`config.mk`:
```
export PLATFORM = ihp-sg13g2
export DESIGN_NAME = approx_err_monitor
export DESIGN_NICKNAME = d
export VERILOG_FILES = /design/src/rtl/approx_pkg.sv /design/src/rtl/err_distance.sv /design/src/rtl/approx_err_monitor.sv
export SDC_FILE = /design/constraint.sdc
export NUM_CORES = 1
export LEC_CHECK = 0
export BUFFER_PORTS_ARGS = -buffer_cell sg13g2_buf_2
export CORE_AREA = 22 22 246 249
export DETAILED_ROUTE_END_ITERATION = 6
export DIE_AREA = 0 0 268 271
export PLACE_DENSITY = 0.76
export SETUP_SLACK_MARGIN = 0.3
export SLEW_MARGIN = 15
export SYNTH_ARGS = -nofsm -noshare
export SYNTH_HDL_FRONTEND = slang
export SYNTH_SLANG_ARGS = --single-unit
export TNS_END_PERCENT = 10
```
`constraint.sdc`:
```
create_clock -name clk -period 1.8 [get_ports clk]
set_input_delay 0.27 -clock clk [delete_from_list [all_inputs] [get_ports clk]]
set_output_delay 0.27 -clock clk [all_outputs]
set_load 0.005 [all_outputs]
```
`src/rtl/approx_pkg.sv`:
```
// Shared definitions for the approximate-adder error monitors.
package approx_pkg;

  // Default operand / sum width of the monitored adders.
  localparam int N_DEF     = 16;
  // Default width of sample counters and batch length.
  localparam int CNT_W_DEF = 16;
  // Default width of the saturating error-distance accumulator.
  localparam int ACC_W_DEF = 32;
  // Guard bits added to N for the signed difference exact - approx.
  localparam int ED_GUARD  = 1;

  typedef enum logic [1:0] {
    IDLE  = 2'd0,
    RUN   = 2'd1,
    DRAIN = 2'd2,
    DONE  = 2'd3
  } state_t;

  // Width of the signed difference used to form the error distance.
  function automatic int ed_diff_w(input int n);
    return n + ED_GUARD;
  endfunction

endpackage

```
`src/rtl/err_distance.sv`:
```
// Two-stage datapath: S1 registers the exact N-bit sum and the approximate
// sum, S2 registers |exact - approx| and the error flag.
module err_distance
  import approx_pkg::*;
#(
  parameter int N = N_DEF
) (
  input  logic         clk,
  input  logic         rst_n,
  input  logic         in_valid,
  input  logic [N-1:0] a,
  input  logic [N-1:0] b,
  input  logic [N-1:0] approx_sum,
  output logic         s1_valid,
  output logic         s2_valid,
  output logic [N-1:0] ed,
  output logic         err
);

  localparam int DW = ed_diff_w(N);

  logic [N-1:0]         s1_exact;
  logic [N-1:0]         s1_approx;
  logic signed [DW-1:0] diff;
  logic [N-1:0]         diff_lo;
  logic [N-1:0]         mag;

  // Signed difference; the magnitude always fits in N bits, so the sign bit
  // only selects between the low bits and their two's complement.
  always_comb begin
    diff    = $signed({1'b0, s1_exact}) - $signed({1'b0, s1_approx});
    diff_lo = diff[N-1:0];
    mag     = diff[DW-1] ? (~diff_lo + N'(1)) : diff_lo;
  end

  // S1: exact sum with the carry-out dropped, alongside the approximate sum.
  always_ff @(posedge clk) begin
    if (!rst_n) begin
      s1_valid  <= 1'b0;
      s1_exact  <= '0;
      s1_approx <= '0;
    end else begin
      s1_valid <= in_valid;
      if (in_valid) begin
        s1_exact  <= a + b;
        s1_approx <= approx_sum;
      end
    end
  end

  // S2: error distance and error flag.
  always_ff @(posedge clk) begin
    if (!rst_n) begin
      s2_valid <= 1'b0;
      ed       <= '0;
      err      <= 1'b0;
    end else begin
      s2_valid <= s1_valid;
      if (s1_valid) begin
        ed  <= mag;
        err <= |mag;
      end
    end
  end

endmodule

```
`src/rtl/approx_err_monitor.sv`:
```
// Batch error-metric collector for approximate adders: counts erroneous
// samples, sums error distances (saturating) and tracks the largest one.
//
// state | meaning
// IDLE  | waiting for start, no batch yet
// RUN   | accepting samples until num_samples have been taken
// DRAIN | flushing the two-stage pipeline into the accumulators
// DONE  | results stable; start launches a new batch
module approx_err_monitor
  import approx_pkg::*;
#(
  parameter int N     = N_DEF,
  parameter int CNT_W = CNT_W_DEF,
  parameter int ACC_W = ACC_W_DEF
) (
  input  logic             clk,
  input  logic             rst_n,
  input  logic             start,
  input  logic [CNT_W-1:0] num_samples,
  input  logic             in_valid,
  output logic             in_ready,
  input  logic [N-1:0]     a,
  input  logic [N-1:0]     b,
  input  logic [N-1:0]     approx_sum,
  output logic             busy,
  output logic             done,
  output logic [CNT_W-1:0] sample_count,
  output logic [CNT_W-1:0] err_count,
  output logic [ACC_W-1:0] ed_sum,
  output logic [N-1:0]     ed_max
);

  state_t           state;
  logic [CNT_W-1:0] num_lat;
  logic [CNT_W-1:0] acc_cnt;
  logic             accept;
  logic             s1_valid;
  logic             s2_valid;
  logic [N-1:0]     ed;
  logic             err;
  logic [ACC_W:0]   sum_ext;
  logic [ACC_W-1:0] sum_sat;

  assign accept = in_valid && in_ready;

  err_distance #(.N(N)) u_err_distance (
    .clk        (clk),
    .rst_n      (rst_n),
    .in_valid   (accept),
    .a          (a),
    .b          (b),
    .approx_sum (approx_sum),
    .s1_valid   (s1_valid),
    .s2_valid   (s2_valid),
    .ed         (ed),
    .err        (err)
  );

  // One extra bit catches the carry so the accumulator clamps instead of wrapping.
  always_comb begin
    sum_ext = {1'b0, ed_sum} + {{(ACC_W + 1 - N){1'b0}}, ed};
    sum_sat = sum_ext[ACC_W] ? {ACC_W{1'b1}} : sum_ext[ACC_W-1:0];
  end

  // Batch FSM with registered handshake/status outputs and the accumulators.
  always_ff @(posedge clk) begin
    if (!rst_n) begin
      state        <= IDLE;
      num_lat      <= '0;
      acc_cnt      <= '0;
      in_ready     <= 1'b0;
      busy         <= 1'b0;
      done         <= 1'b0;
      sample_count <= '0;
      err_count    <= '0;
      ed_sum       <= '0;
      ed_max       <= '0;
    end else begin
      if (s2_valid) begin
        sample_count <= sample_count + CNT_W'(1);
        err_count    <= err_count + CNT_W'(err);
        ed_sum       <= sum_sat;
        if (ed > ed_max) ed_max <= ed;
      end
      case (state)
        IDLE, DONE: begin
          if (start) begin
            num_lat      <= num_samples;
            acc_cnt      <= '0;
            sample_count <= '0;
            err_count    <= '0;
            ed_sum       <= '0;
            ed_max       <= '0;
            if (num_samples == '0) begin
              state    <= DONE;
              in_ready <= 1'b0;
              busy     <= 1'b0;
              done     <= 1'b1;
            end else begin
              state    <= RUN;
              in_ready <= 1'b1;
              busy     <= 1'b1;
              done     <= 1'b0;
            end
          end
        end
        RUN: begin
          if (accept) begin
            acc_cnt <= acc_cnt + CNT_W'(1);
            if (acc_cnt + CNT_W'(1) == num_lat) begin
              in_ready <= 1'b0;
              state    <= DRAIN;
            end
          end
        end
        DRAIN: begin
          if (!s1_valid && !s2_valid) begin
            state <= DONE;
            busy  <= 1'b0;
            done  <= 1'b1;
          end
        end
        default: state <= IDLE;
      endcase
    end
  end

endmodule
```
Word level (Yosys, flattened, before mapping):

Cells that the tools add are included.

* add/subtract/negate cells: 7
* $lt $le $gt $ge: 1
* equal/unequal tests: 8
* muxes and demuxes: 35
* bitwise operators: 1
* reductions and logical operators: 15

Operators with widths (number)
* 16-bit two-way mux: 13
* 32-bit two-way mux: 4
* 16-bit by 1-bit adder with 16-bit output, second input constant: 3
* 32-bit by 16-bit adder with 33-bit output: 1
* 16-bit one-hot mux with 2 select lines: 1
* 16-bit by 16-bit subtractor with 17-bit output: 1
* 16-bit by 1-bit adder with 16-bit output: 1
* 16-bit adder: 1
* 16-bit == test: 1
* 16-bit > comparator: 1
* 16-bit zero test: 1
* 16-bit NOT: 1
* 16-bit OR reduction: 1
* 2-bit two-way mux: 5
* 1-bit two-way mux: 8
* 4-bit AND reduction: 2
* 2-bit inequality test, second input constant: 3
* 1-bit one-hot mux with 2 select lines: 3
* 2-bit one-hot mux with 3 select lines: 1
* 3-bit AND reduction: 2
* 2-bit == test, second input constant: 2
* 2-bit nonzero test: 2
* 2-bit by 1-bit == test with 1-bit output, second input constant: 1
* 1-bit logical AND: 2
* other kinds (5): 6

* bits in registers: 168
* input bits: 68
* output and inout port bits: 83
* logic and storage cells: 83

Depth between registers and ports, before layout:

Gate-level depths: netlist (run 1).

* depth in word-level cells: 5
* depth in mapped cells: 16
* depth with buffers taken out: 11

Modules after synthesis:

From an unflattened synthesis (run 1), not the netlist that was laid out.

* cells, all modules: 1476
* area, all modules: 21048.2 µm²

By module, submodules not included
* approx_err_monitor: times used 1, cells an instance 896, area an instance 13417.0 µm², sequential area each 5731.7 µm²
* err_distance: times used 1, cells an instance 580, area an instance 7631.1 µm², sequential area each 2498.4 µm²

Worst setup path after synthesis (run 1):

OpenSTA, ideal clock, no wires.

* path kind: reg-to-reg
* start point: register acc_cnt[2]
* end point: register in_ready
* library setup time: 0.126 ns
* arrival: 1.818 ns
* data required time: 1.674 ns
* path slack: -0.144 ns
* cell stages (with the launch flop): 16
* path buffers: 4
* clock period less this slack: 1.944 ns
* path through: dfrbpq_1 -> buf_4 -> nand4_1 -> buf_4 -> nor4_2 -> and4_1 -> buf_4 -> and3_1 -> buf_2 -> nand2_1 -> o21ai_1 -> a22oi_1 -> nor4_2 -> and2_1 -> nand3b_1 -> a21oi_1

* cells in the longest elaborated chain, start to end: 4

Ends and longest elaborated chain
* start, declared: RTL line approx_err_monitor.sv:35 `logic [CNT_W-1:0] acc_cnt;`
* start signal, assigned: RTL line approx_err_monitor.sv:109 `acc_cnt <= acc_cnt + CNT_W'(1);`
* 16-bit by 1-bit adder with 16-bit output: RTL line approx_err_monitor.sv:110 `if (acc_cnt + CNT_W'(1) == num_lat) begin`
* 16-bit == test: RTL line approx_err_monitor.sv:110
* 2-bit inequality test (no source line)
* 4-bit AND reduction (no source line)
* end signal, assigned: RTL line approx_err_monitor.sv:96 `in_ready <= 1'b0;`
* end signal, assigned: RTL line approx_err_monitor.sv:101 `in_ready <= 1'b1;`
* end signal, assigned: RTL line approx_err_monitor.sv:111 `in_ready <= 1'b0;`
* end, declared: RTL line approx_err_monitor.sv:21 `output logic in_ready,`

Every way passes these cells.
A chain may end at the register's enable or synchronous reset.

Worst setup path in the final report (run 1):

* start point: register u_err_distance.s1_exact[2]
* end point: register u_err_distance.ed[11]

* cells in the longest elaborated chain, start to end: 4

Ends and longest elaborated chain
* start, declared: RTL line err_distance.sv:22 `logic [N-1:0] s1_exact;`
* start signal, assigned: RTL line err_distance.sv:45 `s1_exact <= a + b;`
* 16-bit by 16-bit subtractor with 17-bit output (*): RTL line err_distance.sv:31 `diff = $signed({1'b0, s1_exact}) - $signed({1'b0, s1_approx});`
* 16-bit NOT: RTL line err_distance.sv:33 `mag = diff[DW-1] ? (~diff_lo + N'(1)) : diff_lo;`
* 16-bit by 1-bit adder with 16-bit output: RTL line err_distance.sv:33
* 16-bit two-way mux (*): RTL line err_distance.sv:33
* end signal, assigned: RTL line err_distance.sv:60 `ed <= mag;`
* end, declared: RTL line err_distance.sv:16 `output logic [N-1:0] ed,`

Mark *: on every way between the ends. The rest lies on a longest branch, timed or not.

==> impl_metrics.toml, run 1 <==
[timing]
period_share = 1.114
slew_headroom = 0.8722
setup_viol = 40
fanout_violations = 1
tns_ns = -3.733
maxSlewViolCount = 0
clock_skew_ns = 0.008563
rsz0062_at_grt = "yes"
worst_pin_slew_ns = 0.3206
fin_crit_ns = 2.005
fmax_ghz = 0.4987
fin_ws_ns = -0.2054
hold_viol = 0

[yosys]
synth_cells = 1509
yosysWarnings = 1
synth_area_leaders = "dfrbpq_1, a21oi_1, nand2_1"
syn_area_sq_um = 21370
seq_area_frac_synth = 0.3852
syn_area_per_cell_sq_um = 14.16
synth_top_area_frac = 0.3852
ys_ff_latch = 168
ys.flop_type = "dfrbpq_1"
yosys.area.top_type = "dfrbpq_1"
synthDistinctLibCells = 40

[floorplanning]
initial_utilization = 0.4283
fp.dieW_um = 268
taps = 0
io_pins = 151
die_area_sq_um = 72630
fp.dieH_um = 271
rows = 59
core_sq_um = 49890

[worst_setup_path]
cp_max_fo = 4
crit_path_max_incr_delay_ns = 0.20
crit_path_cell_trace = "nor2b_2 > o21ai_1 > buf_2 > nor3_2 > buf_2 > a22oi_1 > a21o_1 > a21o_1 > or3_1 > buf_1 > a21oi_2 > a221oi_1 > or4_1 > nand3_1"
start_kind = "flop"
critPathRequiredTime_ns = 2.05
crit_path_end_kind = "flop"
cp.arrival_ns = 2.25
cp_num_buf_inv = 3
crit_type = "flop to flop"
cp_slowest_cell = "or3_1"
cp_top_family = "simple AND/OR/NAND/NOR gates"

[placed_design]
gp_congestion = 0.5711
place_inst = 1982
place_ws_ns = -0.1844
io_buffers = 150
placedInstanceArea_sq_um = 24960
dp_hpwl_um = 36530

[route]
dr.pass1.iters = 4
drc_errors = 0
first_iter_violations = 573
wl_per_cell_um = 22.51
via_per_inst = 5.714
wirelength_um = 46530
drtAntennaViolNets = 0
vias = 11810

[global_route]
grt_start_max_net_pins = 17
grt_pass1_wl_um = 73150
grt_usage = 0.08277
grt_pass1_vias = 11660
grt_antenna_before_repair = 0
gr-total-overflow = 0

[finish]
fill_cells = 2820
area_delta_synth_final_pct = 27.21
layout_common_cells = "buf_1, buf_2, tiehi"
final_area_sq_um = 27180
antenna_cells = 0
mostFrequentLayoutCell = "buf_1"
drive_gt1_frac = 0.1650
multi_input_area_sq_um = 11880
final_nets = 2128
seqCellArea_sq_um = 8243
fin_cells = 2067

[clocking]
insertion_delay_ns = 0.37
clock_path_buffers = 3
ctsHtreeMaxLevel = 5
root_buffer = "buf_8"
cts_sinks = 168
tritoncts = "built"
clkSlewWorstSetupHoldPaths_ns = 0.03
cts_hold_repair.buffers = 0
cts_buffers = 49

[outcome]
outcome = "complete, but fails checks"
failed_checks = "max-fanout violations, negative setup slack"

[power]
leakage_nw = 1565
total_power_mw = 10.72
ir_worst_vdd_mv = 9.822
power_density_nw_per_um2 = 394.3

[run]
cap_violations = 0

[hold_path]
hp-class = "primary input to flop"
layout make-up:
cell class,instances,area share
Multi-Input combinational cell,1146,0.4372
Inverter,69,0.01395
Clock inverter,8,0.001602
Timing Repair Buffer,458,0.1436
Tie cell,168,0.04486
Clock buffer,50,0.05560
Sequential cell,168,0.3033
path summary, 6_finish.rpt:
path / end / slack (ns) / cells past startpoint / from
hold reg to reg: ed_sum[28] / 0.30 / 2 / ed_sum[28]
hold / removal: u_err_distance.s1_approx[5] / 0.08 / 3 / approx_sum[5]
setup / recovery: u_err_distance.ed[11] / -0.21 / 14 / u_err_distance.s1_exact[2]
setup reg to reg: u_err_distance.ed[11] / -0.21 / 14 / u_err_distance.s1_exact[2]
registers in the layout, summed over array words and instances (netlist names):
name                      cells
ed_sum                       32
ed_max                       16
err_count                    16
u_err_distance.err            1
u_err_distance.s1_approx     16
state                         2
u_err_distance.ed            16
sample_count                 16
num_lat                      16
u_err_distance.s1_valid       1
busy                          1
u_err_distance.s1_exact      16
done                          1
u_err_distance.s2_valid       1
acc_cnt                      16
in_ready                      1
what timing repair did:
item | 4_1_cts | 5_1_grt
pin swaps | 56 | 63
setup buffers | 19 | 8
setup endpoints to repair | 75 | 89
gates resized for setup | 59 | 34
worst register-to-register path, delay by kind of cell (launching register included):
family,cells,stage delay (ns)
flops,1,0.19
simple gates,5,0.69
buf+inv,3,0.35
compound gates,6,0.65
power breakdown:
group          switching [mW]  internal, mW
Combinational           0.826         0.690
Sequential             0.0570          5.17
Clock                    1.31          2.66
stage by stage:
| stage | utilization | hold WS, ns |
|---|---|---|
| finish | 0.5449 | 0.07555 |
| global route | 0.5449 | 0.05543 |
| CTS | 0.5410 | 0.04804 |
| detailed placement | 0.5003 | 0.2998 |
| global placement | 0.5003 | 0.2923 |
| floorplan | - | 0.2789 |
synth_stat cells, types with 6 or more instances:
library cell and n:
dfrbpq_1 168, nand2_1 154, nor2_1 143, a21oi_1 126
o21ai_1 107, buf_1 88, xnor2_1 72, inv_1 67
nand3_1 58, xor2_1 55, nand2b_1 53, nor3_1 51
and2_1 47, a221oi_1 32, nor2b_1 29, mux2_1 27
and3_1 25, nand4_1 23, a22oi_1 22, a21o_1 19
nand3b_1 19, buf_2 18, or3_1 17, nor4_1 16
or2_1 14, buf_4 11, and4_1 9, buf_8 8
nor4_2 6
per-layer routing:
metal,global-route usage,wire [um],up-vias
Metal1,-,-,6220
Metal2,0.2035,24140,5245
Metal3,0.1337,20670,340
Metal4,0.001681,1694,6
Metal5,0,21,-
logic make-up (layout without fill, tap and decap cells):
family                    Yosys count  count (layout)  synth area share
muxes                              27              27           0.02293
other                               1             168         0.0003397
DFF                               168             168            0.3852
xor gates and xnor gates          127             127           0.08627
and+or+nand+nor                   683             683            0.2885
AOI/OAI and AO/OA                 309             309            0.1452
buffers and inverters             194             585           0.07158
No activity file was read; power rests on OpenSTA's default activity.
==> run 2, diff against run 1 <==
--- a/config.mk
+++ b/config.mk
@@ -5,11 +5,11 @@
 export SDC_FILE = /design/constraint.sdc
 export NUM_CORES = 1
 export LEC_CHECK = 0
-export BUFFER_PORTS_ARGS = -buffer_cell sg13g2_buf_2
 export CORE_AREA = 22 22 246 249
 export DETAILED_ROUTE_END_ITERATION = 6
 export DIE_AREA = 0 0 268 271
-export PLACE_DENSITY = 0.76
+export DONT_BUFFER_PORTS = 1
+export PLACE_DENSITY = 0.7
 export SETUP_SLACK_MARGIN = 0.3
 export SLEW_MARGIN = 15
 export SYNTH_ARGS = -nofsm -noshare
==> constraint.sdc (replaced) <==
create_clock -name clk -period 2.5 [get_ports clk]
set_input_delay 0.375 -clock clk [delete_from_list [all_inputs] [get_ports clk]]
set_output_delay 0.375 -clock clk [all_outputs]
set_load 0.005 [all_outputs]
==> run 2 against run 1 <==
The run ends with max-fanout violations unresolved. Sequential power fell by 28%. Via count fell by 11%. First-iteration DRC count fell by 15%. Hold slack improved by 0.016 ns. Register-to-register slack improved by 0.55 ns. Utilization fell by 6.7 points.
==> impl_metrics.toml, run 2 (synthesis results as in run 1) <==
[timing]
fin_crit_ns = 2.153
fmax_ghz = 0.4644
fanout_violations = 1
hold_viol = 0
tns_ns = 0
maxSlewViolCount = 0
slew_headroom = 0.8617
fin_ws_ns = 0.3468
setup_viol = 0
rsz0062_at_grt = "yes"
worst_pin_slew_ns = 0.3469
clock_skew_ns = 0.007453
period_share = 0.8613

[outcome]
outcome = "complete, but fails checks"
failed_checks = "max-fanout violations"

[global_route]
grt_pass1_wl_um = 65380
grt_antenna_before_repair = 0
gr-total-overflow = 0
grt_usage = 0.07543
grt_start_max_net_pins = 44
grt_pass1_vias = 10040

[floorplanning]
die_area_sq_um = 72630
fp.dieH_um = 271
fp.dieW_um = 268
initial_utilization = 0.4283
core_sq_um = 49890
taps = 0
rows = 59
io_pins = 151

[power]
total_power_mw = 7.487
power_density_nw_per_um2 = 314.1
ir_worst_vdd_mv = 2.917
leakage_nw = 1734

[route]
dr.pass1.iters = 5
drtAntennaViolNets = 0
wl_metal2_um = 21740
wirelength_um = 42740
wl_per_cell_um = 24.98
first_iter_violations = 485
vias = 10510
via_per_inst = 6.145
wl_metal4_um = 1233
wl_metal3_um = 19730
drc_errors = 0

[worst_setup_path]
cp.arrival_ns = 2.40
cp_max_fo = 5
critPathRequiredTime_ns = 2.75
crit_type = "flop to flop"
crit_path_end_kind = "flop"
start_kind = "flop"
rr_worst_depth = 14

[hold_path]
hold_depth = 1
hp-class = "primary input to flop"

[clocking]
root_buffer = "buf_8"
ctsHtreeMaxLevel = 5
tritoncts = "built"
clock_path_buffers = 3
cts_buffers = 49
cts_sinks = 168
cts_hold_repair.buffers = 0
clkSlewWorstSetupHoldPaths_ns = 0.03
insertion_delay_ns = 0.37

[placed_design]
dp_hpwl_um = 33260
gp_congestion = 0.5561
io_buffers = 0
place_ws_ns = 0.2291

[finish]
layout_common_cells = "tiehi, dfrbpq_1, nand2_1"
area_delta_synth_final_pct = 11.55
fill_cells = 2948
mostFrequentLayoutCell = "tiehi"
drive_gt1_frac = 0.05961
largest_register = "ed_sum"
largest_register_ffs = 32
final_nets = 1773
antenna_cells = 0

[run]
cap_violations = 0
-- run 2: layout make-up --
cell class / instances / area (sq um) / share of cell area
inverter: 69 / 379.2 / 0.01591
tie: 168 / 1219 / 0.05115
timing repair buffer: 103 / 787.5 / 0.03304
clock buffer: 49 / 1504 / 0.06310
multi-input combinational: 1146 / 11660 / 0.4894
sequential: 168 / 8237 / 0.3456
clock inverter: 8 / 43.55 / 0.001827
-- run 2: layer usage --
| metal | global-route usage | share of wire | vias to the layer above |
|---|---|---|---|
| Metal5 | 0 | 0.0011 | - |
| Metal4 | 0.00006004 | 0.029 | 4 |
| Metal3 | 0.1265 | 0.46 | 235 |
| Metal2 | 0.1809 | 0.51 | 4785 |
| Metal1 | - | - | 5490 |
-- run 2: path summary, 6_finish.rpt --
check	startpoint	to	slack [ns]
hold / removal	rst_n	num_lat[14]	0.09
setup / recovery	u_err_distance.s1_exact[1]	u_err_distance.ed[11]	0.35
hold reg to reg	u_err_distance.s1_approx[14]	u_err_distance.s1_approx[14]	0.30
setup reg to reg	u_err_distance.s1_exact[1]	u_err_distance.ed[11]	0.35
-- run 2: power breakdown --
part,switching [mW],internal [mW]
sequential,0.0528,3.72
combinational,0.505,0.361
clock,0.934,1.91
-- run 2: repair_timing --
item                                    4_1_cts  5_1_grt
pin swaps                                     6       19
setup buffers                                 8       27
endpoints found under the setup margin       20       49
resized for setup                             1       20
hold endpoints to repair                      0        0
-- run 2: worst max-delay path, cell delays in order, from the launching register on --
cell      delay, ns
dfrbpq_1       0.20
nand2b_2       0.14
o21ai_1        0.17
buf_2          0.13
nor3_2         0.05
buf_2          0.10
or4_2          0.25
a21o_1         0.14
a21o_2         0.16
or3_1          0.21
buf_1          0.11
a21oi_1        0.08
a221oi_1       0.07
or4_1          0.19
nand3_1        0.04
-- run 2: metrics by stage --
step	util	hold slack (ns)	instance area [sq um]	instances
final	0.4778	0.09182	23840	1711
after global routing	0.4778	0.07680	23840	1711
after CTS	0.4721	0.08898	23550	1684
after detailed placement	0.4395	0.2922	21920	1619
after global placement	0.4395	0.2823	21920	1619
after floorplan	-	0.2789	22580	1676
